$ cat src/rtl/io_arb_pkg.sv
// Shared types for the J1 I/O bus arbiter: FSM states, buffered command record, port count.
package io_arb_pkg;

  localparam int unsigned NPORT = 2;
  localparam int unsigned IO_AW = 16;
  localparam int unsigned IO_DW = 16;

  typedef enum logic [1:0] {IDLE, ISSUE, RESP} state_t;

  typedef struct packed {
    logic             wr;
    logic [IO_AW-1:0] addr;
    logic [IO_DW-1:0] wdata;
  } io_cmd_t;

endpackage

$ cat src/rtl/io_arb_port.sv
// One requester port: 1-deep command buffer with valid/ready and a held read-data register.
module io_arb_port
  import io_arb_pkg::*;
(
  input  logic             clk,
  input  logic             reset,
  input  logic             valid,
  input  logic             wr,
  input  logic [IO_AW-1:0] addr,
  input  logic [IO_DW-1:0] wdata,
  input  logic             clear,
  input  logic             capture_rdata,
  input  logic [IO_DW-1:0] rdata_in,
  output logic             ready,
  output logic             pend,
  output io_cmd_t          cmd,
  output logic [IO_DW-1:0] rdata
);

  logic             pend_d, pend_q;
  io_cmd_t          cmd_d, cmd_q;
  logic [IO_DW-1:0] rdata_d, rdata_q;

  // clear and a new accept never coincide: ready is low while the buffer is pending
  always_comb begin
    pend_d  = pend_q;
    cmd_d   = cmd_q;
    rdata_d = rdata_q;
    if (clear) pend_d = 1'b0;
    if (valid && !pend_q) begin
      pend_d       = 1'b1;
      cmd_d.wr     = wr;
      cmd_d.addr   = addr;
      cmd_d.wdata  = wdata;
    end
    if (capture_rdata) rdata_d = rdata_in;
  end

  always_ff @(posedge clk or posedge reset) begin
    if (reset) begin
      pend_q  <= 1'b0;
      cmd_q   <= '0;
      rdata_q <= '0;
    end else begin
      pend_q  <= pend_d;
      cmd_q   <= cmd_d;
      rdata_q <= rdata_d;
    end
  end

  assign ready = ~pend_q;
  assign pend  = pend_q;
  assign cmd   = cmd_q;
  assign rdata = rdata_q;

endmodule

$ cat src/rtl/io_arbiter.sv
// Round-robin arbiter sharing the J1 I/O slave bus between the CPU (port 0) and an aux master (port 1).
module io_arbiter
  import io_arb_pkg::*;
#(
  parameter int unsigned AW = IO_AW,
  parameter int unsigned DW = IO_DW
) (
  input  logic          clk,
  input  logic          reset,
  input  logic          m0_valid,
  output logic          m0_ready,
  input  logic          m0_wr,
  input  logic [AW-1:0] m0_addr,
  input  logic [DW-1:0] m0_wdata,
  output logic          m0_done,
  output logic [DW-1:0] m0_rdata,
  input  logic          m1_valid,
  output logic          m1_ready,
  input  logic          m1_wr,
  input  logic [AW-1:0] m1_addr,
  input  logic [DW-1:0] m1_wdata,
  output logic          m1_done,
  output logic [DW-1:0] m1_rdata,
  output logic          io_rd,
  output logic          io_wr,
  output logic [AW-1:0] io_addr,
  output logic [DW-1:0] io_dout,
  input  logic [DW-1:0] io_din
);

  state_t           state_d, state_q;
  logic             sel_d, sel_q;
  logic             last_d, last_q;
  logic             io_rd_d, io_rd_q, io_wr_d, io_wr_q;
  logic [AW-1:0]    io_addr_d, io_addr_q;
  logic [DW-1:0]    io_dout_d, io_dout_q;
  logic [NPORT-1:0] done_d, done_q;
  logic [NPORT-1:0] pend, clear, cap;
  io_cmd_t          cmd [NPORT];
  io_cmd_t          cmd_sel;

  io_arb_port u_port0 (
    .clk(clk), .reset(reset), .valid(m0_valid), .wr(m0_wr), .addr(m0_addr), .wdata(m0_wdata),
    .clear(clear[0]), .capture_rdata(cap[0]), .rdata_in(io_din),
    .ready(m0_ready), .pend(pend[0]), .cmd(cmd[0]), .rdata(m0_rdata)
  );

  io_arb_port u_port1 (
    .clk(clk), .reset(reset), .valid(m1_valid), .wr(m1_wr), .addr(m1_addr), .wdata(m1_wdata),
    .clear(clear[1]), .capture_rdata(cap[1]), .rdata_in(io_din),
    .ready(m1_ready), .pend(pend[1]), .cmd(cmd[1]), .rdata(m1_rdata)
  );

  assign cap[0]   = (state_q == ISSUE) && io_rd_q && !sel_q;
  assign cap[1]   = (state_q == ISSUE) && io_rd_q &&  sel_q;
  assign clear[0] = (state_q == RESP) && !sel_q;
  assign clear[1] = (state_q == RESP) &&  sel_q;

  // Strobes are loaded on the IDLE->ISSUE edge so they are pure flop outputs during ISSUE
  always_comb begin
    state_d   = state_q;
    sel_d     = sel_q;
    last_d    = last_q;
    io_rd_d   = 1'b0;
    io_wr_d   = 1'b0;
    io_addr_d = '0;
    io_dout_d = '0;
    done_d    = '0;
    cmd_sel   = '0;
    case (state_q)
      IDLE: begin
        if (|pend) begin
          sel_d     = (pend[0] && pend[1]) ? ~last_q : pend[1];
          cmd_sel   = sel_d ? cmd[1] : cmd[0];
          io_wr_d   = cmd_sel.wr;
          io_rd_d   = ~cmd_sel.wr;
          io_addr_d = cmd_sel.addr;
          io_dout_d = cmd_sel.wr ? cmd_sel.wdata : '0;
          state_d   = ISSUE;
        end
      end
      ISSUE: begin
        done_d[sel_q] = 1'b1;
        state_d       = RESP;
      end
      RESP: begin
        last_d  = sel_q;
        state_d = IDLE;
      end
      default: state_d = IDLE;
    endcase
  end

  always_ff @(posedge clk or posedge reset) begin
    if (reset) begin
      state_q   <= IDLE;
      sel_q     <= 1'b0;
      last_q    <= 1'b1;
      io_rd_q   <= 1'b0;
      io_wr_q   <= 1'b0;
      io_addr_q <= '0;
      io_dout_q <= '0;
      done_q    <= '0;
    end else begin
      state_q   <= state_d;
      sel_q     <= sel_d;
      last_q    <= last_d;
      io_rd_q   <= io_rd_d;
      io_wr_q   <= io_wr_d;
      io_addr_q <= io_addr_d;
      io_dout_q <= io_dout_d;
      done_q    <= done_d;
    end
  end

  assign io_rd   = io_rd_q;
  assign io_wr   = io_wr_q;
  assign io_addr = io_addr_q;
  assign io_dout = io_dout_q;
  assign m0_done = done_q[0];
  assign m1_done = done_q[1];

endmodule

$ cat config.mk
export PLATFORM = ihp-sg13g2
export DESIGN_NAME = io_arbiter
export DESIGN_NICKNAME = d
export VERILOG_FILES = /design/src/rtl/io_arb_pkg.sv /design/src/rtl/io_arb_port.sv /design/src/rtl/io_arbiter.sv
export SDC_FILE = /design/constraint.sdc
export NUM_CORES = 1
export LEC_CHECK = 0
export ABC_AREA = 1
export BUFFER_PORTS_ARGS = -buffer_cell sg13g2_buf_2
export CORE_UTILIZATION = 48
export CTS_CLUSTER_SIZE = 5
export DETAILED_ROUTE_END_ITERATION = 8
export PLACE_DENSITY = 0.78
export SYNTH_ARGS = -nofsm -noshare
export SYNTH_HDL_FRONTEND = slang
export SYNTH_SLANG_ARGS = --single-unit
$ cat constraint.sdc
create_clock -name clk -period 3.3 [get_ports clk]
set_clock_uncertainty 0.15 [all_clocks]
set_input_delay 0.66 -clock clk [delete_from_list [all_inputs] [get_ports clk]]
set_output_delay 0.66 -clock clk [all_outputs]
set_load 0.01 [all_outputs]
# ---- After elaboration in Yosys (flattened, before gate mapping)
# Cells that the tools add are included.
dict set report word_totals {
  reg_bits 140
  latch_bits 0
  ramBits 0
  rom_bits 0
  in_bits 86
  output_inout_bits 70
  n_memories 0
}
dict set report op_classes {
  n_addsub 0
  n_mul 0
  n_div 0
  order_cmp 2
  n_eq_ne 3
  shift 0
  mux 20
  bitwise 4
  n_reduce_logical 17
}
# operator count
set op_table {}
lappend op_table {{$mux W16} 5}
lappend op_table {{$mux W33} 1}
lappend op_table {{$mux W1} 10}
lappend op_table {{$logic_and A1 B1 Y1} 9}
lappend op_table {{$mux W2} 2}
lappend op_table {{$not A1 Y1} 4}
lappend op_table {{$pmux W2 S2} 1}
lappend op_table {{$reduce_bool A2 Y1} 2}
lappend op_table {{$logic_not A1 Y1} 3}
lappend op_table {{$eq A2 B1 Y1 const B} 1}
lappend op_table {{$eq A2 B2 Y1 const B} 1}
lappend op_table {{$logic_not A2 Y1} 1}
lappend op_table {{$lt A1 B2 Y1 const B} 1}
lappend op_table {{$ne A2 B2 Y1 const B} 1}
lappend op_table {{$reduce_and A2 Y1} 1}
lappend op_table {{$reduce_or A2 Y1} 1}
lappend op_table {{$demux W1 S1} 1}
lappend op_table {{$ge A1 B1 Y1 const B} 1}

# ---- Longest topological paths before layout
# Gate-level depths: netlist (run 1).
dict set report depth {
  word_depth 6
  mapped_depth 8
}

# ---- Modules after synthesis
# A second synthesis (run 1) with hierarchy kept.
dict set report unflattened {
  cells_unflattened 621
  hier_area_um2 11214.8
}
# mod instances cells_per_inst area_each_um2 seq_area_each_um2
set by_module_without_submodules {}
lappend by_module_without_submodules {io_arb_port 2 215 4002.6 2449.4}
lappend by_module_without_submodules {io_arbiter 1 191 3209.7 1959.6}

# ---- Worst setup path after synthesis (run 1)
# Ideal clock, no wire load.
dict set report synth_timing {
  kind {input to register}
  start {input port m0_valid}
  end {register u_port0.cmd_q, in the netlist u_port0.cmd[16]}
  setup_time_ps 122
  t_arrival_ps 1135
  path_slack_ps 1894
  cell_stages 4
  n_path_buf 2
  path_cell_list {nand2_1 -> buf_2 -> buf_2 -> mux2_1}
}
dict set report synth_via {
  elab_chain_len 1
}
# element line
set synth_rtl {}
lappend synth_rtl {{start, declared} io_arbiter.sv:10} ;# input logic m0_valid,
lappend synth_rtl {{$logic_and A1 B1 Y1} io_arb_port.sv:30} ;# if (valid && !pend_q) begin
lappend synth_rtl {{end signal, assigned} io_arb_port.sv:46} ;# cmd_q <= cmd_d;
lappend synth_rtl {{end, declared} io_arb_port.sv:21} ;# io_cmd_t cmd_d, cmd_q;
# Every way passes these cells.
# A chain may end at the register's enable or synchronous reset.

# ---- Worst setup path in the final report (run 1)
dict set report layout_timing {
  start {register u_port1.pend_q (netlist: u_port1.pend)}
  end {output port m1_ready}
}
dict set report layout_via {
  elab_chain_len 1
}
# element line
set layout_rtl {}
lappend layout_rtl {{start, declared} io_arb_port.sv:20} ;# logic pend_d, pend_q;
lappend layout_rtl {{start signal, assigned} io_arb_port.sv:45} ;# pend_q <= pend_d;
lappend layout_rtl {{$not A1 Y1} io_arb_port.sv:51} ;# assign ready = ~pend_q;
lappend layout_rtl {{end, declared} io_arbiter.sv:18} ;# output logic m1_ready,
# Every way passes these cells.

==> qor.csv, run 1 <==
stage,metric,value,unit
pwr,clock_power_share,28.7,%
critical_path,worst_ep_arrival_time,0.85,ns
synth,post_synth_num_cell_types,18,
run_status,outcome,"complete, but fails checks",
placement,place.gp.congestion,0.571,
min_path,holdCritPathClass,flop to flop,
timing,setup-tns-final,0,ns
timing,report.final.slew_viol_count,0,
final_layout,filler_cell_count,990,
global_route,global_route.overflow_total,0,
floorplan,core_box_area,20800,um^2
critical_path,worst_ep_required_time,2.49,ns
global_route,grt_pass1_vias,4370,
final_layout,syn_to_final_growth,30.6,%
pwr,vdd_drop_max,4.63,mV
critical_path,timing.critical_path.fanout_max,7,
pwr,switching_power,1.56,mW
routing,wl,19.4,mm
clocking,cts_hold_buffers,0,
synth,synth_nets,546,
synth,post-synth-top-count-cell,dfrbpq_1,
clocking,cts_tree,built,
routing,drc_errors,0,
routing,avgViaCountPerCell,5.52,
global_route,grt_use_total,8.13,%
floorplan,width_of_the_chip,180,um
synth,post_synth_main_area_contributors,"dfrbpq_1, mux2_1, nand2_1",
timing,timing.slew.headroom,90.0,%
global_route,grt_pass1_wl,30.2,mm
timing,rsz0062_at_grt,no,
pwr,seq_power_share,50.7,%
flow_run,maxCapViolCount,0,
run_status,failed_checks,max-fanout violations,
critical_path,timing.critical_path.to_type,output pin,
clocking,tritoncts_num_sinks,140,
critical_path,worst-r2r-setup-slack,1.75,ns
synth,netlist_top_cells_count,"dfrbpq_1, nand2_1, mux2_1, nor2_1, o21ai_1",
clocking,cts_made_buffers,49,
placement,buffer_ports.inserted,155,
pwr,internal_power,5.55,mW
pwr,power.static_leakage,585,nW
floorplan,chipHeight,180,um
placement,detailedPlacementHpwl,15.0,mm
synth,synth_largest_type_area_fraction,67.7,%
clocking,cts.repair_timing.setup_buffer_count,0,
pwr,report.power.total,7.12,mW
pwr,cellPowerDensity,538,nW/um^2
synth,synth.yosys.warnings,1,
floorplan,start_util,48.7,%
routing,final_antenna_net_count,0,
min_path,hold_path.startpoint,state_q[0]$_DFFE_PP0P_,
synth,dominantRegCellSynth,dfrbpq_1,
synth,syn_inst,460,
clocking,clock-root-buffer,buf_8,
clocking,htree_num_levels,5,
floorplan,floorplan.io_pins,156,
final_layout,nets,782,
timing,worst_pin_slew,0.251,ns
floorplan,tap_cells,0,
timing,timing.final.setup_violations,0,
routing,drtPass1Iterations,4,
min_path,min_path_cells,2,
final_layout,ff_latch_area,6860,um^2
timing,final.hold.worst_slack,0.127,ns
timing,fanout_violations,1,
routing,detail_route.wl_per_cell,27.5,um
routing,drt_iter0_markers,179,
critical_path,regToRegEndpoint,io_dout[11]$_DFF_PP0_,
clocking,cts_resized,0,
clocking,clk_latency,0.36,ns
pwr,power.switching_fraction,22.0,%
clocking,clk_pin_slew_worst_paths,0.03,ns
final_layout,post_route_cells_drive_above_1_share,31.3,%
synth,synth_area,10100,um^2
clocking,clockBufferDepth,3,
pwr,power.share.combinational,20.5,%
timing,fin_crit,1.66,ns
synth,synth-seq-area-share,67.7,%
floorplan,rows,38,
critical_path,setup.worst_path.start_class,flop,
routing,via_count,3896,
final_layout,antenna_cells_inserted,0,
timing,finalHoldViolCount,0,
final_layout,multi_input_area,2850,um^2
synth,yosys.area.top_type,dfrbpq_1,
timing,final_min_period_over_clock_period,50.4,%
timing,max_clock_freq,601,MHz
synth,synthesis.area_per_instance,22.0,um^2
synth,yosys_register_bits,140,
critical_path,timing_worst_setup_path_type,flop to output pin,
critical_path,rr_worst_depth,6,
min_path,hold-path-endpoint,state_q[1]$_DFFE_PP0P_,
critical_path,regToRegStartpoint,u_port1.pend$_DFFE_PP0P_,
critical_path,crit_path_start,u_port1.pend$_DFFE_PP0P_,
floorplan,die-area,32500,um^2
global_route,grt_start_max_net_pins,17,
global_route,antenna_found_initial,0,
layout by cell type, fill, tap and decap left out, drive strengths merged:
| cell | Yosys | routed |
|---|---|---|
| nand3 | 18 | 18 |
| nor2b | 16 | 16 |
| a21oi | 4 | 4 |
| dfrbpq | 140 | 140 |
| nor3 | 18 | 18 |
| nor2 | 38 | 38 |
| nand2 | 75 | 75 |
| mux2 | 64 | 64 |
| o21ai | 35 | 35 |
| inv | 28 | 40 |
| buf | 24 | 258 |
layer usage:
layer / vias to the layer above / global-route usage (%) / wire length [um]
Metal3: 20 / 13.8 / 9290
Metal5: - / 0 / 0
Metal1: 2110 / - / -
Metal2: 1766 / 19.4 / 9990
Metal4: 0 / 0 / 105
power groups by stage:
| stage | Sequential [mW] | Clock (mW) | Combinational (mW) |
|---|---|---|---|
| after floorplan | 3.61 | 0 | 0.948 |
| after global placement | 3.62 | 0 | 1.43 |
| after detailed placement | 3.63 | 0 | 1.46 |
| after CTS | 3.62 | 2.06 | 1.47 |
| after global routing | 3.67 | 2.15 | 1.61 |
| final | 3.61 | 2.04 | 1.46 |
per-stage QoR:
stage                     util, %  instance area (um^2)  setup WS [ns]  std cells
after floorplan                 -                 10100           1.06        460
after global placement       56.1                 11700           1.46        645
after detailed placement     56.1                 11700           1.43        645
after CTS                    63.6                 13200           1.63        706
after global routing         63.6                 13200           1.56        706
final                        63.6                 13200           1.64        706
cells by family after synthesis:
kind of cell | share of synthesized area (%)
compound gates | 3.49
buf+inv | 4.22
mux | 11.5
simple gates | 13.2
flops | 67.7
layout make-up:
cell class	count	share of cell area, %
clock buffers	49	11.4
clock inverters	12	0.493
inverters	28	1.23
multi-input cells	268	21.5
flip-flops and latches	140	51.8
repair buffers	209	13.6
sequential cells by signal, summed over array words and instances, names as in the netlist:
register,flops
done_q,2
io_addr,16
io_dout,16
io_rd,1
io_wr,1
last_q,1
sel_q,1
state_q,2
u_port0.cmd,33
u_port0.pend,1
u_port0.rdata,16
u_port1.cmd,33
u_port1.pend,1
u_port1.rdata,16
worst max-delay path by stage:
stage | to | slack, ns | cells after the start
after CTS | m1_ready | 1.63 | 2
after global routing | m1_ready | 1.56 | 2
after detailed placement | io_addr[3]$_DFF_PP0_ | 1.43 | 6
after floorplan | done_q[0]$_DFF_PP0_ | 1.06 | 1
after global placement | io_addr[9]$_DFF_PP0_ | 1.46 | 6
final | m1_ready | 1.64 | 2
worst max-delay path: stages (launching register included):
cell	delay, ns
dfrbpq_1	0.27
inv_1	0.11
buf_2	0.11
(Power assumes the default switching activity.)
==> run 2: changes to the inputs <==
==> constraint.sdc (replaced) <==
create_clock -name clk -period 1.5 [get_ports clk]
set_clock_uncertainty 0.15 [all_clocks]
set_input_delay 0.3 -clock clk [delete_from_list [all_inputs] [get_ports clk]]
set_output_delay 0.3 -clock clk [all_outputs]
set_load 0.01 [all_outputs]
==> run 2 against run 1 <==
Net effect: the flow still finishes with violations (max-fanout violations); critical path depth rose by 6; non-clock buffer count up 91; flip-flop and latch count unchanged; critical path type is now flop to flop; design area grew 11%; core utilization is 7.1 points higher; highest routed layer unchanged; via count up 13%.
==> qor.csv, run 2 (same netlist as run 1, synthesis figures left out) <==
stage,metric,value,unit
clocking,cts_tree,built,
critical_path,worst_ep_arrival_time,1.48,ns
global_route,global_route.overflow_total,0,
routing,drc_errors,0,
placement,detailedPlacementHpwl,15.4,mm
pwr,seq_power_share,49.7,%
placement,buffer_ports.inserted,155,
clocking,clockBufferDepth,3,
routing,via_count,4417,
timing,timing.final.setup_violations,0,
routing,wl_metal2,12.2,mm
timing,max_clock_freq,718,MHz
pwr,vdd_drop_max,22.2,mV
critical_path,timing.critical_path.fanout_max,8,
global_route,grt_pass1_wl,34.7,mm
run_status,failed_checks,max-fanout violations,
critical_path,regToRegStartpoint,u_port0.pend$_DFFE_PP0P_,
pwr,switching_power,3.60,mW
floorplan,die-area,32500,um^2
global_route,top_usage_layer,Metal2,
critical_path,timing_worst_setup_path_type,flop to flop,
clocking,clk_latency,0.36,ns
pwr,power.share.combinational,22.0,%
run_status,outcome,"complete, but fails checks",
critical_path,critPathCapture,io_dout[11]$_DFF_PP0_,
routing,metal4WireLength,414,um
critical_path,setup.worst_path.start_class,flop,
global_route,antenna_found_initial,0,
clocking,cts_made_buffers,49,
routing,wl,22.6,mm
floorplan,rows,38,
critical_path,regToRegEndpoint,io_dout[11]$_DFF_PP0_,
clocking,clk_pin_slew_worst_paths,0.03,ns
timing,report.final.slew_viol_count,0,
critical_path,crit_path_start,u_port0.pend$_DFFE_PP0P_,
critical_path,worst_ep_required_time,1.59,ns
global_route,grt_start_max_net_pins,17,
routing,avgViaCountPerCell,5.54,
floorplan,floorplan.io_pins,156,
timing,setup-tns-final,0,ns
clocking,cts.repair_timing.setup_buffer_count,0,
final_layout,post_route_cells_drive_above_1_share,29.5,%
timing,fanout_violations,1,
clocking,cts_resized,0,
global_route,global_route_metal3_utilization,14.4,%
floorplan,chipHeight,180,um
clocking,clock-root-buffer,buf_8,
timing,worst_pin_slew,0.262,ns
final_layout,filler_cell_count,823,
floorplan,core_box_area,20800,um^2
final_layout,antenna_cells_inserted,0,
routing,drt_iter0_markers,263,
timing,finalHoldViolCount,0,
final_layout,most-common-layout-cells,"buf_2, dfrbpq_1, dlygate4sd3_1, nand2_1, mux2_1",
floorplan,tap_cells,0,
final_layout,nets,873,
clocking,htree_num_levels,5,
global_route,groute.layer.metal2.usage,23.9,%
timing,timing.slew.headroom,89.5,%
pwr,clock_power_share,28.2,%
critical_path,rr_worst_depth,8,
timing,fin_crit,1.39,ns
floorplan,width_of_the_chip,180,um
routing,final_antenna_net_count,0,
routing,drtPass1Iterations,4,
timing,rsz0062_at_grt,no,
routing,detailroute.wirelength.metal3,9.93,mm
placement,place.gp.congestion,0.573,
floorplan,start_util,48.7,%
routing,detail_route.wl_per_cell,28.3,um
clocking,tritoncts_num_sinks,140,
global_route,grt_use_total,9.37,%
final_layout,final_common_cell,buf_2,
timing,final_min_period_over_clock_period,92.9,%
timing,final.hold.worst_slack,0.0453,ns
global_route,grt_pass1_vias,4808,
pwr,cellPowerDensity,1090,nW/um^2
critical_path,worst-r2r-setup-slack,0.11,ns
final_layout,syn_to_final_growth,45.3,%
min_path,holdCritPathClass,input pin to async pin,
critical_path,timing.critical_path.to_type,flop,
pwr,power.static_leakage,541,nW
flow_run,maxCapViolCount,0,
pwr,internal_power,12.4,mW
pwr,power.switching_fraction,22.5,%
global_route,grt_use_metal4,0.316,%
[run 2: cell types whose count changed in the layout (fill, tap and decap cells not counted)]
| cell | delta |
|---|---|
| buf_4 | +2 |
| buf_8 | +3 |
| inv_4 | +1 |
| buf_2 | +9 |
| dlygate4sd3_1 | +82 |
| inv_2 | -1 |
| buf_1 | -5 |
[run 2: power by group through the flow]
| stage | sequential (mW) | clock (mW) | combinational (mW) |
|---|---|---|---|
| 5_1_grt | 8.07 | 4.75 | 3.87 |
| 3_5_place_dp | 7.98 | 0 | 3.33 |
| 4_1_cts | 7.95 | 4.54 | 3.50 |
| 2_1_floorplan | 7.93 | 0 | 2.09 |
| 6_report | 7.96 | 4.51 | 3.53 |
| 3_3_place_gp | 7.93 | 0 | 3.25 |
[run 2: layout make-up]
| class | count | area (um^2) | share of cell area (%) |
|---|---|---|---|
| inverters | 28 | 167 | 1.13 |
| clock inverters | 12 | 65.3 | 0.443 |
| repair buffers | 300 | 3280 | 22.3 |
| multi-input cells | 268 | 2850 | 19.4 |
| clock buffers | 49 | 1500 | 10.2 |
| flip-flops and latches | 140 | 6860 | 46.6 |
[run 2: how the worst min path moves through the flow]
stage	from	end	slack (ns)	depth (start not counted)
2_1_floorplan	sel_q$_DFFE_PP0P_	done_q[0]$_DFF_PP0_	0.11	1
3_3_place_gp	state_q[0]$_DFFE_PP0P_	state_q[1]$_DFFE_PP0P_	0.12	2
3_5_place_dp	state_q[0]$_DFFE_PP0P_	state_q[1]$_DFFE_PP0P_	0.13	2
4_1_cts	reset	io_addr[4]$_DFF_PP0_	0.04	2
5_1_grt	reset	io_addr[4]$_DFF_PP0_	0.03	2
6_report	reset	io_addr[4]$_DFF_PP0_	0.05	2
[run 2: per-stage QoR]
stage | cell area [um^2] | cells | utilization [%] | worst slack, ns | power (mW)
after detailed placement | 11800 | 654 | 56.8 | 0.164 | 11.3
final | 14700 | 797 | 70.7 | 0.106 | 16.0
after CTS | 14700 | 797 | 70.7 | 0.132 | 16.0
after floorplan | 10100 | 460 | - | 0.233 | 10.0
after global routing | 14700 | 797 | 70.7 | 0.0316 | 16.7
after global placement | 11800 | 654 | 56.8 | 0.254 | 11.2
[run 2: worst max-delay path, stage by stage (launching register included)]
cell      delay [ns]
dfrbpq_1        0.22
nand2_2         0.11
nand2_2         0.04
buf_1           0.18
buf_1           0.13
buf_1           0.18
nand2_1         0.11
nand2_1         0.05
nor2b_2         0.10
[run 2: timing repair]
action | CTS | global route
hold endpoints to repair | 94 | 0
setup endpoints to repair | 0 | 0
hold buffers | 82 | 0
[run 2: per-layer routing]
layer   vias up  share of wire (%)
Metal1     2298                  -
Metal2     2048                 54
Metal3       71                 44
Metal4        0                1.8
Metal5        -                  0
==> run 3: changes to the inputs <==
--- a/config.mk
+++ b/config.mk
@@ -7,10 +7,13 @@
 export LEC_CHECK = 0
 export ABC_AREA = 1
 export BUFFER_PORTS_ARGS = -buffer_cell sg13g2_buf_2
+export CAP_MARGIN = 20
 export CORE_UTILIZATION = 48
 export CTS_CLUSTER_SIZE = 5
 export DETAILED_ROUTE_END_ITERATION = 8
+export HOLD_SLACK_MARGIN = 0.1
 export PLACE_DENSITY = 0.78
 export SYNTH_ARGS = -nofsm -noshare
 export SYNTH_HDL_FRONTEND = slang
 export SYNTH_SLANG_ARGS = --single-unit
+export TNS_END_PERCENT = 30
==> run 3 against run 2 <==
Net effect: non-clock buffer count increased by 3; sequential power about the same; cell count increased by 0.38%; flip-flop and latch count unchanged; worst hold slack improved by 0.086 ns; count of clock-buffer cells in the layout unchanged; total power about the same; the run still ends with max-fanout violations unresolved; first-iteration DRC count decreased by 4.9%; clock power about the same; combinational power about the same; critical endpoint unchanged.
==> qor.csv, run 3 (same netlist as run 1, synthesis figures left out) <==
stage,metric,value,unit
critical_path,timing.critical_path.fanout_max,8,
floorplan,floorplan.io_pins,156,
clocking,clock-root-buffer,buf_8,
critical_path,regToRegStartpoint,u_port0.pend$_DFFE_PP0P_,
timing,final_min_period_over_clock_period,93.0,%
floorplan,chipHeight,180,um
routing,drt_iter0_markers,250,
final_layout,nets,876,
critical_path,worst_ep_required_time,1.59,ns
critical_path,critPathMaxStageDelay,0.22,ns
floorplan,width_of_the_chip,180,um
timing,worst_pin_slew,0.274,ns
timing,timing.final.setup_violations,0,
timing,rsz0062_at_grt,no,
placement,detailedPlacementHpwl,15.4,mm
pwr,vdd_drop_max,22.2,mV
critical_path,timing_worst_setup_path_type,flop to flop,
timing,report.final.slew_viol_count,0,
routing,drc_errors,0,
critical_path,critical-path-slowest-cell,dfrbpq_1,
critical_path,critical_path_depth,8,
pwr,cellPowerDensity,1080,nW/um^2
run_status,outcome,"complete, but fails checks",
final_layout,syn_to_final_growth,45.8,%
min_path,holdCritPathClass,flop to flop,
clocking,cts_tree,built,
routing,detailroute.wirelength.metal3,9.93,mm
clocking,clk_pin_slew_worst_paths,0.03,ns
global_route,grt_use_total,9.39,%
clocking,clockBufferDepth,3,
critical_path,regToRegEndpoint,io_dout[11]$_DFF_PP0_,
critical_path,timing.critical_path.to_type,flop,
clocking,clk_latency,0.36,ns
final_layout,post_route_cells_drive_above_1_share,29.4,%
min_path,hold_path.startpoint,state_q[0]$_DFFE_PP0P_,
global_route,global_route.overflow_total,0,
clocking,tritoncts_num_sinks,140,
min_path,hold-path-endpoint,state_q[1]$_DFFE_PP0P_,
run_status,failed_checks,max-fanout violations,
floorplan,start_util,48.7,%
critical_path,cp_cell_sequence,nand2_2 > nand2_2 > buf_1 > buf_1 > buf_1 > nand2_1 > nand2_1 > nor2b_2,
flow_run,maxCapViolCount,0,
pwr,power.static_leakage,539,nW
critical_path,critical_path.n_buffers_inverters,3,
final_layout,most-common-layout-cells,"buf_2, dfrbpq_1, dlygate4sd3_1, nand2_1, mux2_1",
floorplan,core_box_area,20800,um^2
clocking,cts_made_buffers,49,
final_layout,filler_cell_count,819,
floorplan,tap_cells,0,
routing,drtPass1Iterations,4,
min_path,min_path_cells,2,
critical_path,worst_ep_arrival_time,1.48,ns
timing,finalHoldViolCount,0,
final_layout,antenna_cells_inserted,0,
timing,final.hold.worst_slack,0.132,ns
placement,place.gp.congestion,0.573,
global_route,grt_pass1_vias,4828,
routing,metal4WireLength,499,um
timing,timing.slew.headroom,89.1,%
global_route,grt_pass1_wl,34.8,mm
placement,buffer_ports.inserted,155,
floorplan,rows,38,
critical_path,worst-r2r-setup-slack,0.11,ns
critical_path,setup.worst_path.start_class,flop,
final_layout,multi_input_area,2850,um^2
floorplan,die-area,32500,um^2
timing,setup-tns-final,0,ns
routing,via_count,4453,
critical_path,rr_worst_depth,8,
routing,avgViaCountPerCell,5.57,
clocking,htree_num_levels,5,
routing,final_antenna_net_count,0,
global_route,antenna_found_initial,0,
timing,fin_crit,1.39,ns
critical_path,critical-path-top-delay-family,buffers and inverters,
timing,max_clock_freq,717,MHz
routing,detail_route.wl_per_cell,28.3,um
routing,wl_metal2,12.2,mm
final_layout,final_common_cell,buf_2,
final_layout,ff_latch_area,6860,um^2
timing,fanout_violations,1,
routing,wl,22.6,mm
critical_path,critPathMostFrequentCell,buf_1,
global_route,grt_start_max_net_pins,17,
[run 3: stage by stage]
stage	cell area, um^2	power (mW)	instances	worst slack (ns)	util (%)
detailed placement	11800	11.3	654	0.164	56.8
global route	14800	16.7	800	0.0316	71.0
finish	14800	16.0	800	0.105	71.0
global placement	11800	11.2	654	0.254	56.8
CTS	14800	16.0	800	0.132	71.0
floorplan	10100	10.0	460	0.233	-
[run 3: worst max path at each step]
| stage | startpoint | to | slack [ns] |
|---|---|---|---|
| 3_3_place_gp | u_port0.pend$_DFFE_PP0P_ | io_dout[7]$_DFF_PP0_ | 0.25 |
| 5_1_grt | u_port0.pend$_DFFE_PP0P_ | io_dout[7]$_DFF_PP0_ | 0.03 |
| 4_1_cts | u_port0.pend$_DFFE_PP0P_ | io_dout[7]$_DFF_PP0_ | 0.13 |
| 3_5_place_dp | u_port0.pend$_DFFE_PP0P_ | io_dout[7]$_DFF_PP0_ | 0.16 |
| 2_1_floorplan | reset | done_q[0]$_DFF_PP0_ | 0.23 |
| 6_report | u_port0.pend$_DFFE_PP0P_ | io_dout[11]$_DFF_PP0_ | 0.11 |
[run 3: timing repair]
action / CTS / global route
gates resized for setup: 0 / 0
hold buffers: 85 / 0
hold endpoints to repair: 100 / 0
setup buffers: 0 / 0
[run 3: cell type report]
| cell class | instances | area share (%) |
|---|---|---|
| clock buffers | 49 | 10.2 |
| flip-flops and latches | 140 | 46.4 |
| inverters | 28 | 1.13 |
| repair buffers | 303 | 22.6 |
| clock inverters | 12 | 0.442 |
| multi-input cells | 268 | 19.3 |
[run 3: power by group]
part / switching, mW / total, mW / internal, mW
logic: 1.69 / 3.55 / 1.86
clock network: 1.33 / 4.51 / 3.18
registers: 0.578 / 7.95 / 7.38
total: 3.60 / 16.0 / 12.4
[run 3: tightest hold or removal path, delay by kind of cell (launching register included)]
kind / cells / cell delay (ns)
DFF: 1 / 0.18
and+or+nand+nor: 1 / 0.03
buffers and inverters: 1 / 0.04
[run 3: layer usage]
metal	share of wire [%]	track usage (%)	up-vias
Metal5	0	0	-
Metal2	54	24.0	2069
Metal1	-	-	2303
Metal4	2.2	0.316	0
Metal3	44	14.4	81
